### src/rtl/spi_master_pkg.sv
// Shared types and defaults for the SPI master engine.
package spi_master_pkg;

    localparam int unsigned DefDataW = 8;
    localparam int unsigned DefDivW  = 8;
    localparam int unsigned DefNss   = 4;

    // Frame sequencing: select asserted through LEAD/SHIFT/TRAIL, released in GAP.
    typedef enum logic [2:0] {
        StIdle,
        StLead,
        StShift,
        StTrail,
        StGap
    } state_t;

    typedef struct packed {
        logic cpol;
        logic cpha;
    } spi_mode_t;

    // True when an SCLK edge of the given kind is the MISO sample edge for this mode;
    // the opposite edge kind is the MOSI drive edge.
    function automatic logic samples_on(input spi_mode_t mode, input logic leading);
        return leading ^ mode.cpha;
    endfunction

endpackage

### src/rtl/spi_clk_div.sv
// SCLK half-period timer: down-counter that ticks when it reaches zero and reloads.
module spi_clk_div
    import spi_master_pkg::*;
#(
    parameter int unsigned DIV_W = DefDivW
) (
    input  logic             clk,
    input  logic             rst_n,
    input  logic             load,
    input  logic [DIV_W-1:0] div,
    output logic             tick
);

    logic [DIV_W-1:0] cnt_q, cnt_d;

    assign tick = (cnt_q == '0);

    // Restart on load, reload after each tick, otherwise count down.
    always_comb begin
        cnt_d = cnt_q - 1'b1;
        if (load || tick) begin
            cnt_d = div;
        end
    end

    // Counter register.
    always_ff @(posedge clk or negedge rst_n) begin
        if (!rst_n) begin
            cnt_q <= '0;
        end else begin
            cnt_q <= cnt_d;
        end
    end

endmodule

### src/rtl/spi_master_engine.sv
// SPI master serialiser: frames parallel words onto the master SPI pins and returns the
// word sampled from MISO on a one-cycle rx_valid pulse.
module spi_master_engine
    import spi_master_pkg::*;
#(
    parameter int unsigned DATA_W = DefDataW,
    parameter int unsigned DIV_W  = DefDivW,
    parameter int unsigned NSS    = DefNss,
    localparam int unsigned SS_W  = (NSS > 1) ? $clog2(NSS) : 1
) (
    input  logic              pclk,
    input  logic              n_p_reset,
    input  logic [DIV_W-1:0]  cfg_div,
    input  logic              cfg_cpol,
    input  logic              cfg_cpha,
    input  logic              cfg_lsb_first,
    input  logic [SS_W-1:0]   cfg_ss_sel,
    input  logic              tx_valid,
    output logic              tx_ready,
    input  logic [DATA_W-1:0] tx_data,
    output logic              rx_valid,
    output logic [DATA_W-1:0] rx_data,
    output logic              busy,
    output logic              n_ss_en,
    output logic [NSS-1:0]    n_ss_out,
    output logic              n_sclk_en,
    output logic              sclk_out,
    output logic              n_mo_en,
    output logic              mo,
    input  logic              mi
);

    localparam int unsigned CNT_W = $clog2(2 * DATA_W);
    localparam int unsigned BIT_W = $clog2(DATA_W);
    localparam logic [CNT_W-1:0] LastEdge = CNT_W'(2 * DATA_W - 1);

    state_t            state_q, state_d;
    spi_mode_t         mode_q;
    logic              lsb_q;
    logic [SS_W-1:0]   sel_q;
    logic [DIV_W-1:0]  div_q;
    logic [DIV_W-1:0]  div_load;
    logic [DATA_W-1:0] tx_word_q;
    logic [DATA_W-1:0] rx_sh_q;
    logic [DATA_W-1:0] rx_data_q;
    logic [CNT_W-1:0]  edge_q;
    logic              sclk_q;
    logic              mo_q;
    logic              rx_valid_q;

    logic              tick;
    logic              accept;
    logic              edge_tick;
    logic              leading;
    logic              do_sample;
    logic              do_drive;
    logic              frame_active;
    logic [BIT_W-1:0]  bit_idx;
    logic [BIT_W-1:0]  drive_idx;

    // Position in the word of the idx-th bit on the wire.
    function automatic logic [BIT_W-1:0] bit_pos(input logic [BIT_W-1:0] idx, input logic lsb);
        return lsb ? idx : BIT_W'(DATA_W - 1) - idx;
    endfunction

    function automatic logic frame_bit(input logic [DATA_W-1:0] word,
                                       input logic [BIT_W-1:0] idx, input logic lsb);
        return word[bit_pos(idx, lsb)];
    endfunction

    assign accept   = tx_valid && (state_q == StIdle);
    // The first half-period of a frame uses the divider being accepted, later ones the latch.
    assign div_load = accept ? cfg_div : div_q;

    spi_clk_div #(
        .DIV_W (DIV_W)
    ) u_clk_div (
        .clk   (pclk),
        .rst_n (n_p_reset),
        .load  (accept),
        .div   (div_load),
        .tick  (tick)
    );

    // Edge bookkeeping: even edges leave the idle level, odd edges return to it.
    assign edge_tick = (state_q == StShift) && tick;
    assign leading   = ~edge_q[0];
    assign bit_idx   = edge_q[CNT_W-1:1];
    assign do_sample = edge_tick && samples_on(mode_q, leading);
    // CPHA=0 presents the next bit on a trailing edge (none after the last edge);
    // CPHA=1 presents the current bit on its leading edge.
    assign do_drive  = edge_tick && !samples_on(mode_q, leading) && (edge_q != LastEdge);
    assign drive_idx = mode_q.cpha ? bit_idx : bit_idx + 1'b1;

    // Frame sequencing, advanced only on half-period ticks once a word is accepted.
    always_comb begin
        state_d = state_q;
        unique case (state_q)
            StIdle:  if (accept) state_d = StLead;
            StLead:  if (tick) state_d = StShift;
            StShift: if (tick && (edge_q == LastEdge)) state_d = StTrail;
            StTrail: if (tick) state_d = StGap;
            StGap:   if (tick) state_d = StIdle;
            default: state_d = StIdle;
        endcase
    end

    // State register.
    always_ff @(posedge pclk or negedge n_p_reset) begin
        if (!n_p_reset) begin
            state_q <= StIdle;
        end else begin
            state_q <= state_d;
        end
    end

    // Per-frame snapshot of the word and configuration; later cfg changes wait for the next frame.
    always_ff @(posedge pclk or negedge n_p_reset) begin
        if (!n_p_reset) begin
            tx_word_q <= '0;
            mode_q    <= '0;
            lsb_q     <= 1'b0;
            sel_q     <= '0;
            div_q     <= '0;
        end else if (accept) begin
            tx_word_q <= tx_data;
            mode_q    <= '{cpol: cfg_cpol, cpha: cfg_cpha};
            lsb_q     <= cfg_lsb_first;
            sel_q     <= cfg_ss_sel;
            div_q     <= cfg_div;
        end
    end

    // SCLK, MOSI, edge counter and MISO capture.
    always_ff @(posedge pclk or negedge n_p_reset) begin
        if (!n_p_reset) begin
            sclk_q  <= 1'b0;
            mo_q    <= 1'b0;
            edge_q  <= '0;
            rx_sh_q <= '0;
        end else begin
            if (accept) begin
                sclk_q  <= cfg_cpol;
                mo_q    <= frame_bit(tx_data, '0, cfg_lsb_first);
                edge_q  <= '0;
                rx_sh_q <= '0;
            end else if (state_q == StIdle) begin
                sclk_q <= cfg_cpol;
            end else if (state_q == StTrail) begin
                sclk_q <= mode_q.cpol;
            end
            if (edge_tick) begin
                sclk_q <= ~sclk_q;
                edge_q <= edge_q + 1'b1;
            end
            if (do_sample) begin
                rx_sh_q[bit_pos(bit_idx, lsb_q)] <= mi;
            end
            if (do_drive) begin
                mo_q <= frame_bit(tx_word_q, drive_idx, lsb_q);
            end
        end
    end

    // Hand the received word back as the frame enters GAP.
    always_ff @(posedge pclk or negedge n_p_reset) begin
        if (!n_p_reset) begin
            rx_valid_q <= 1'b0;
            rx_data_q  <= '0;
        end else begin
            rx_valid_q <= 1'b0;
            if ((state_q == StTrail) && tick) begin
                rx_valid_q <= 1'b1;
                rx_data_q  <= rx_sh_q;
            end
        end
    end

    assign frame_active = (state_q == StLead) || (state_q == StShift) || (state_q == StTrail);

    assign tx_ready  = (state_q == StIdle);
    assign busy      = (state_q != StIdle);
    assign rx_valid  = rx_valid_q;
    assign rx_data   = rx_data_q;
    assign n_ss_out  = frame_active ? ~(NSS'(1) << sel_q) : '1;
    assign n_ss_en   = ~frame_active;
    assign n_sclk_en = ~frame_active;
    assign n_mo_en   = ~frame_active;
    assign sclk_out  = sclk_q;
    assign mo        = mo_q;

endmodule

### config.mk
export PLATFORM = asap7
export DESIGN_NAME = spi_master_engine
export DESIGN_NICKNAME = d
export VERILOG_FILES = /design/src/rtl/spi_master_pkg.sv /design/src/rtl/spi_clk_div.sv /design/src/rtl/spi_master_engine.sv
export SDC_FILE = /design/constraint.sdc
export NUM_CORES = 1
export LEC_CHECK = 0
export ABC_CLOCK_PERIOD_IN_PS = 230
export BUFFER_PORTS_ARGS = -buffer_cell BUFx2_ASAP7_75t_R
export CORE_MARGIN = 1
export CORE_UTILIZATION = 53
export CORNER = BC
export DETAILED_ROUTE_END_ITERATION = 8
export GPL_TIMING_DRIVEN = 0
export HOLD_SLACK_MARGIN = 8.0
export PLACE_DENSITY = 0.78
export SLEW_MARGIN = 20
export SYNTH_ARGS = -nofsm -noshare
export SYNTH_HDL_FRONTEND = slang
export SYNTH_HIERARCHICAL = 1
export SYNTH_MINIMUM_KEEP_SIZE = 0
export SYNTH_SLANG_ARGS = --single-unit
### constraint.sdc
# times in ps, capacitances in fF
create_clock -name pclk -period 230 [get_ports pclk]
set_clock_uncertainty 5 [all_clocks]
set_input_delay 23 -clock pclk [delete_from_list [all_inputs] [get_ports pclk]]
set_output_delay 23 -clock pclk [all_outputs]
set_load 1 [all_outputs]
# ---- Word-level counts from Yosys, hierarchy flattened
# Index checks and enable logic that the tools add are counted.
# Widths: inputs -> output; s select.
dict set report totals {
  regBits 55
}
dict set report op_classes {
  n_mux 31
  n_reduce_logical 19
  addsub 5
  n_lt_le_gt_ge 4
  bitwise 5
  eq_ne 11
  shift 1
}
# cell n
set op_table {}
lappend op_table {{$mux 8} 4}
lappend op_table {{$mux 3} 9}
lappend op_table {{$pmux 3 s5} 1}
lappend op_table {{$lt 3x4->1 const B} 3}
lappend op_table {{$mux 4} 3}
lappend op_table {{$mux 1} 10}
lappend op_table {{$bwmux 8} 1}
lappend op_table {{$logic_and 1x1->1} 8}
lappend op_table {{$logic_not 8->1} 1}
lappend op_table {{$sub 8x1->8 const B} 1}
lappend op_table {{$bmux 1 s3} 2}
lappend op_table {{$eq 3x2->1 const B} 2}
lappend op_table {{$ne 2x2->1 const B} 3}
lappend op_table {{$sub 3x3->3 const A} 2}
lappend op_table {{$reduce_and 5->1} 1}
lappend op_table {{$add 4x1->4 const B} 1}
lappend op_table {{$eq 4x4->1 const B} 1}
lappend op_table {{$ne 2x1->1 const B} 2}
lappend op_table {{$ne 4x4->1 const B} 1}
lappend op_table {{$not 4->4} 1}
lappend op_table {{$reduce_bool 2->1} 2}
lappend op_table {{$reduce_bool 4->1} 1}
lappend op_table {{$shl 1x2->4 const A} 1}
lappend op_table {{$add 3x1->3 const B} 1}
lappend op_table {{other kinds (10)} 14}

# ---- Logic depth before layout (Yosys ltp)
# Gate-level depths: netlist (run 1).
dict set report depth {
  word_depth 8
  mapped_depth 9
  mapped_depth_nobuf 6
}

# ---- By module
# The synthesis (run 1) kept the hierarchy.
# module area_each_um2 instances seq_area_each_um2 cells_each
set by_module_without_submodules {}
lappend by_module_without_submodules {spi_master_engine 38.943 1 17.817 271}
lappend by_module_without_submodules {spi_clk_div 6.838 1 3.033 42}

# ---- Worst setup path after synthesis (run 1)
# OpenSTA, ideal clock, no wires.
dict set report synth_timing {
  path_type {register to register}
  start {register u_clk_div.cnt_q[0]}
  end {register rx_sh_q[2]}
  stages_incl_launch_ff 10
  path_buffers 3
  slack_ps -11.3
  t_arrival_ps 221.7
  synth_period_minus_slack_ps 241.3
  path_cell_list {DFFASRHQNx1 > AND4x1 > BUFx6f > AND2x2 > AND4x1 > BUFx6f > AND3x1 > BUFx3 > AND3x1 > OR2x2}
}
dict set report synth_between {
  elab_chain_len 4
}
# element line_no
set synth_rtl {}
lappend synth_rtl {{start, declared} spi_clk_div.sv:14} ;# logic [DIV_W-1:0] cnt_q, cnt_d;
lappend synth_rtl {{start signal, assigned} spi_clk_div.sv:31} ;# cnt_q <= cnt_d;
lappend synth_rtl {{$logic_not 8->1} spi_clk_div.sv:16} ;# assign tick = (cnt_q == '0);
lappend synth_rtl {{via tick} spi_master_engine.sv:51} ;# logic tick;
lappend synth_rtl {{$logic_and 1x1->1} spi_master_engine.sv:86} ;# assign edge_tick = (state_q == StShift) && tick;
lappend synth_rtl {{$logic_and 1x1->1} spi_master_engine.sv:89} ;# assign do_sample = edge_tick && samples_on(mode_q, leading);
lappend synth_rtl {{$mux 8} spi_master_engine.sv:156} ;# if (do_sample) begin
lappend synth_rtl {{end signal, assigned by index} spi_master_engine.sv:157} ;# rx_sh_q[bit_pos(bit_idx, lsb_q)] <= mi;
lappend synth_rtl {{end, declared} spi_master_engine.sv:44} ;# logic [DATA_W-1:0] rx_sh_q;
# The timed path passes the listed nets, and every way through them passes these cells.
# A chain may end at the register's enable or synchronous reset.

# ---- Worst setup path in the final report (run 1)
dict set report layout_timing {
  start {register u_clk_div.cnt_q[0]}
  end {register rx_sh_q[3]}
}
# Same word-level chain as after synthesis.

==> out/results.txt, run 1 <==
Clock buffer count from CTS: 5
Clock network power share: 36.5%
Max IR drop VDD: 3.86 mV
Effective utilization at floorplan: 54.0%
Final Core Density: 70.0%
Worst-Margin Slew: 183 ps
Final setup violation count: 0
Net switching component of the power: 0.138 mW
Final weighted congestion in routability-driven placement: 0.537
Highest-count cells in the layout ignoring fill and taps: 119 x BUFx2_ASAP7_75t_R, 55 x DFFASRHQNx1_ASAP7_75t_R, 55 x TIEHIx1_ASAP7_75t_R, 29 x AO21x1_ASAP7_75t_R
Layout net count: 512
WL/cell: 1.54 microns
Cell with the biggest individual delay on the critical path: DFFASRHQNx1_ASAP7_75t_R
Fmax: 4.51 GHz
Final Routed Wirelength: 858 microns
Hold Startpoint: cfg_div[6]
RSZ-0062 raised after global routing: no
Worst-case setup margin in the final layout: 8.06 ps
Async SR Flop Fraction: 100%
Sum of negative setup slack: 0 ps
Critical path endpoint: rx_sh_q[3]
Final number of hold-violating endpoints: 0
Minimum clock period after layout: 222 ps
Crit-path max cell delay: 49 ps
Ratio of final minimum period to clock period: 96.5%
Main flop type after synthesis: DFFASRHQNx1_ASAP7_75t_R
Sw Share: 29.3%
Buffer type at the clock tree root: BUFx2_ASAP7_75t_R
Count of placed standard cells in the final layout, fillers left out: 556
Worst reg-to-reg setup slack: 8 ps
Total power density per cell area: 7970 nW/um^2
Layout cell share with drive strength beyond 1: 42.8%
Clock tree from TritonCTS: built
Yosys Warn Count: 33
Count of inserted antenna diode cells: 0
P&R area growth vs syn: 29.7%
Top Family by Delay on Critical Path: simple AND/OR/NAND/NOR gates
Clock insertion delay at the later pin of the skew report: 44 ps
Path category of the worst min-delay check: in2reg
Final instance area: 59.4 sq um
Worst path cell trace: AND4x1 -> BUFx6f -> AND2x4 -> AND4x1 -> AND3x1 -> BUFx2 -> AND3x1 -> OR2x2
Cell Area, Synth: 45.8 sq um
Routed M2 length: 305 microns
Clock-pin slew reported for the worst setup and hold paths after clock tree synthesis: 36 ps
Standard-cell row count: 34
Setup crit start kind: register
Remaining Overflow, GRT: 0
Max Buffers Root-to-Sink: 2
Crit path capture type: register
Sum of net half-perimeters after detailed placement: 573 microns
Commonest non-fill, non-tap cell in the layout: BUFx2_ASAP7_75t_R
Status: completed
Dpl cell area: 53.2 sq um
Residual DRC: 0
Pin count of the biggest net entering global routing: 56
Detailed Routing Iterations Pass 1: 4
Global-route wire length before repair: 1450 microns
Number of buffer cells added on primary ports: 42
Post-synthesis register bit count: 55
TritonCTS sink count: 55
Detailed-route via count: 3,397
H-tree depth: 2
Die Span Y: 11.3 microns
Global routing usage summed across all routing layers: 8.71%
Crit path depth: 8
Worst setup path class: reg2reg
Launch point of the worst path: u_clk_div/cnt_q[0]
Antenna-violating nets left: 0
Full die area: 128 sq um
Vias in the first global route: 3,329
Number of max-capacitance violations reported: 0
Number of fill cells: 447
M4 routed wirelength: 88 microns
Crit path max fanout: 8
Die width: 11.3 microns
DR WL M3: 440 microns
Register-to-Register Path Depth: 8
Internal Power: 0.335 mW
Flop pwr share: 53.9%
Static power due to leakage: 37.1 nW
Post-synthesis sequential area ratio: 45.5%
Unique masters post-synth: 34
Worst slack after detailed placement: -15.4 ps
Gate Count Post-Synth: 313
Avg Synthesized Cell Area: 0.146 sq um
Worst Path Arrival: 248 ps
Origin of the critical flop-to-flop path: u_clk_div/cnt_q[0]
Area of the core: 84.8 sq um
First DRT Iteration DRCs: 86
Instance count after placement with tap cells included: 476
Headroom to the max-slew limit: 43.0%
Combined buffer and inverter count along the critical path: 2
End of the worst register-to-register path: rx_sh_q[3]
Number of ports placed on the die boundary: 45
Comb power frac: 9.6%
Via-per-instance ratio: 6.11
Pins Over Slew Limit: 0
Worst path required time: 256 ps
## power groups by stage
stage,combinational [mW],clock (mW),sequential [mW]
finish,0.0457,0.173,0.255
global placement,0.0268,0,0.263
detailed placement,0.0270,0,0.263
CTS,0.0434,0.175,0.255
global route,0.0485,0.183,0.255
floorplan,0.0107,0,0.263
## layer usage
layer  up-vias  part of all wire [%]  GRT usage, %
M4          23                    10          2.55
M5           0                   2.8          2.18
M7           -                     0             0
M1        1347                     -             -
M2        1837                    36          18.9
M6           0                     0             0
M3         190                    51          18.7
## per-stage QoR
| step | power [mW] | hold slack, ps |
|---|---|---|
| after CTS | 0.473 | 8.65 |
| final | 0.473 | 10.2 |
| after global routing | 0.487 | 8.07 |
| after detailed placement | 0.290 | 32.9 |
| after global placement | 0.290 | 32.8 |
| after floorplan | 0.274 | 1.10 |
## cell families after synthesis
logic type	count (synthesis)	synth area share, %
simple gates	114	22.7
compound gates	78	19.1
flops	55	45.5
buf+inv	50	7.45
xor+xnor	14	5.03
other cells	2	0.191
## final cells by class
class / instances / area, sq um / area share [%]
clock inverter: 1 / 0.102 / 0.172
clock buffer: 7 / 0.612 / 1.03
sequential: 55 / 20.8 / 35.1
buffer: 20 / 1.92 / 3.24
multi-input combinational: 206 / 21.5 / 36.3
inverter: 28 / 1.27 / 2.14
tie: 55 / 2.41 / 4.05
timing repair buffer: 116 / 8.68 / 14.6
tap: 68 / 1.98 / 3.34
## flip-flops by register name, indices dropped and copies added, names as in the netlist
signal           flops
div_q                8
edge_q               4
lsb_q                1
mo                   1
mode_q               2
rx_data              8
rx_sh_q              8
rx_valid             1
sclk_out             1
sel_q                2
state_q              3
tx_word_q            8
u_clk_div/cnt_q      8
## repair_timing
item                       in CTS  in global routing
hold endpoints to repair       44                  3
setup endpoints to repair      26                 16
pin swaps                       1                  1
setup buffers                  15                  0
hold buffers                   56                  3
resized for setup               0                  1
## synthesized netlist by cell type (2+ instances only)
master | count | area share (%)
DFFASRHQNx1_ASAP7_75t_R | 55 | 46
AO21x1_ASAP7_75t_R | 29 | 5.5
NAND2x1_ASAP7_75t_R | 27 | 5.2
INVx1_ASAP7_75t_R | 26 | 2.5
AND3x1_ASAP7_75t_R | 22 | 4.2
OA21x2_ASAP7_75t_R | 19 | 4.2
OR3x1_ASAP7_75t_R | 16 | 3.1
BUFx2_ASAP7_75t_R | 13 | 2.1
NOR2x1_ASAP7_75t_R | 13 | 2.5
AOI211x1_ASAP7_75t_R | 11 | 4.2
OR2x2_ASAP7_75t_R | 11 | 2.1
AND2x2_ASAP7_75t_R | 10 | 1.9
AND4x1_ASAP7_75t_R | 10 | 2.2
XNOR2x2_ASAP7_75t_R | 8 | 2.8
AOI21x1_ASAP7_75t_R | 6 | 1.5
OA211x2_ASAP7_75t_R | 5 | 1.3
BUFx3_ASAP7_75t_R | 4 | 0.76
BUFx6f_ASAP7_75t_R | 4 | 1.3
AO32x1_ASAP7_75t_R | 3 | 0.76
XNOR2x1_ASAP7_75t_R | 3 | 1.1
OA22x2_ASAP7_75t_R | 2 | 0.64
OR5x1_ASAP7_75t_R | 2 | 0.51
TIEHIx1_ASAP7_75t_R | 2 | 0.19
XOR2x2_ASAP7_75t_R | 2 | 0.70
## worst min-delay path: cells and delay by family
family | cells | cell delay (ps)
buf+inv | 3 | 35
compound gates | 1 | 17
## how the worst min path moves through the flow
stage | to | slack, ps | depth (start not counted)
after floorplan | div_q[0] | 1 | 0
after global placement | tx_word_q[4] | 33 | 2
after detailed placement | tx_word_q[4] | 33 | 2
after CTS | tx_word_q[7] | 9 | 4
after global routing | div_q[2] | 8 | 4
final | div_q[6] | 10 | 4
Note: power is estimated with default switching activity, not from simulation.
==> run 2: changes to the inputs <==
CELL_PAD_IN_SITES_DETAIL_PLACEMENT = 1   (was not set)
CELL_PAD_IN_SITES_GLOBAL_PLACEMENT = 2   (was not set)
CORE_UTILIZATION = 36   (was 53)
PLACE_DENSITY = not set   (was 0.78)
PLACE_DENSITY_LB_ADDON = 0.1   (was not set)
==> run 2 against run 1 <==
Clock-buffer cell count fell by 2. Register-to-register slack got worse by 2 ps. Sequential share of layout area fell by 0.30 points.
==> out/results.txt, run 2 (synthesis results as in run 1) <==
H-tree depth: 2
Worst slack after detailed placement: -17.8 ps
Pin count of the biggest net entering global routing: 56
Remaining Overflow, GRT: 0
Full die area: 176 sq um
Antenna-violating nets left: 0
Via-per-instance ratio: 5.96
Final weighted congestion in routability-driven placement: 0.508
Vias in the first global route: 3,461
First DRT Iteration DRCs: 63
Sum of net half-perimeters after detailed placement: 664 microns
Max Buffers Root-to-Sink: 2
Crit path max fanout: 10
Detailed Routing Iterations Pass 1: 4
Max IR drop VDD: 4.72 mV
Combined buffer and inverter count along the critical path: 3
Residual DRC: 0
Dpl cell area: 53.6 sq um
Crit path capture type: register
Number of ports placed on the die boundary: 45
Buffer type at the clock tree root: BUFx4_ASAP7_75t_R
Global-route wire length before repair: 1600 microns
Fmax: 4.47 GHz
Worst path cell trace: AND3x4 -> NAND2x2 -> INVx4 -> BUFx4f -> BUFx6f -> AOI21x1 -> OA21x2 -> AO21x1
Top Family by Delay on Critical Path: flip-flops
Worst-case setup margin in the final layout: 6.13 ps
Number of buffer cells added on primary ports: 42
Standard-cell row count: 41
Die Span Y: 13.3 microns
Highest-count cells in the layout ignoring fill and taps: 112 x BUFx2_ASAP7_75t_R, 55 x DFFASRHQNx1_ASAP7_75t_R, 55 x TIEHIx1_ASAP7_75t_R, 29 x AO21x1_ASAP7_75t_R
Number of fill cells: 897
Layout cell share with drive strength beyond 1: 42.8%
Final setup violation count: 0
Clock-pin slew reported for the worst setup and hold paths after clock tree synthesis: 23 ps
Headroom to the max-slew limit: 37.3%
Die width: 13.3 microns
Worst-Margin Slew: 201 ps
Final instance area: 59.9 sq um
Crit-path max cell delay: 58 ps
Cell with the biggest individual delay on the critical path: DFFASRHQNx1_ASAP7_75t_R
Clock insertion delay at the later pin of the skew report: 45 ps
Layout net count: 511
Detailed-route via count: 3,387
Number of max-capacitance violations reported: 0
Effective utilization at floorplan: 36.8%
Commonest non-fill, non-tap cell in the layout: BUFx2_ASAP7_75t_R
Static power due to leakage: 37.4 nW
Final number of hold-violating endpoints: 0
TritonCTS sink count: 55
Global routing usage summed across all routing layers: 6.87%
Clock tree from TritonCTS: built
Count of inserted antenna diode cells: 0
Hold Slack: 10.3 ps
WL/cell: 1.65 microns
Final Routed Wirelength: 939 microns
Setup crit start kind: register
Worst Path Arrival: 251 ps
Path category of the worst min-delay check: in2reg
Status: completed
Ratio of final minimum period to clock period: 97.3%
P&R area growth vs syn: 30.8%
Area of the core: 124 sq um
Minimum clock period after layout: 224 ps
Total power density per cell area: 7910 nW/um^2
Clock buffer count from CTS: 5
Worst path required time: 257 ps
RSZ-0062 raised after global routing: no
Pins Over Slew Limit: 0
Worst setup path class: reg2reg
run 2: cell count changes in the layout (fill, tap and decap cells not counted), sizes merged:
| cell | change |
|---|---|
| INV | +1 |
| BUF | -3 |
run 2: cell type report:
type | instances | area [sq um] | area share [%]
clock buffer | 5 | 0.510 | 0.852
tie | 55 | 2.41 | 4.02
buffer | 21 | 2.03 | 3.38
sequential | 55 | 20.8 | 34.8
multi-input combinational | 206 | 21.7 | 36.2
clock inverter | 2 | 0.160 | 0.268
timing repair buffer | 114 | 8.59 | 14.3
inverter | 28 | 1.28 | 2.14
tap | 82 | 2.39 | 3.99
run 2: layer usage:
| layer | global-route usage [%] | routed length (microns) |
|---|---|---|
| M7 | 0 | 0 |
| M6 | 0 | 0 |
| M5 | 1.67 | 23 |
| M4 | 1.77 | 45 |
| M3 | 14.7 | 470 |
| M2 | 15.2 | 400 |
run 2: final timing paths:
check	start	endpoint	slack, ps	cells after the start
worst min register to register	div_q[7]	div_q[7]	41	2
max in group asynchronous	n_p_reset	rx_sh_q[3]	159	2
worst max register to register	state_q[2]	u_clk_div/cnt_q[3]	6	8
min in group asynchronous	n_p_reset	u_clk_div/cnt_q[1]	10	2
worst min-delay path	cfg_div[1]	div_q[1]	10	4
worst max-delay path	state_q[2]	u_clk_div/cnt_q[3]	6	8
run 2: where the power goes:
| part | total [mW] | internal (mW) | switching (mW) |
|---|---|---|---|
| sequential | 0.255 | 0.255 | 0 |
| clock | 0.175 | 0.0581 | 0.116 |
| combinational | 0.0443 | 0.0198 | 0.0245 |
| total | 0.474 | 0.333 | 0.141 |
run 2: timing repair:
action,4_1_cts,5_1_grt
pin swaps,1,1
endpoints found under the setup margin,26,15
resized for setup,1,4
setup buffers,10,5
hold buffers,56,1
hold endpoints to repair,39,3
run 2: tightest hold or removal path, delay by kind of cell:
family | cells | cell delay [ps]
compound gates | 1 | 17
buf+inv | 3 | 34
run 2: stage by stage:
step	TNS, ps	cells	utilization [%]	total power, mW
after floorplan	-28.6	366	-	0.274
after global placement	-162	490	43.1	0.291
after detailed placement	-158	490	43.1	0.291
after CTS	0	563	47.7	0.478
after global routing	0	568	48.2	0.490
final	0	568	48.2	0.474
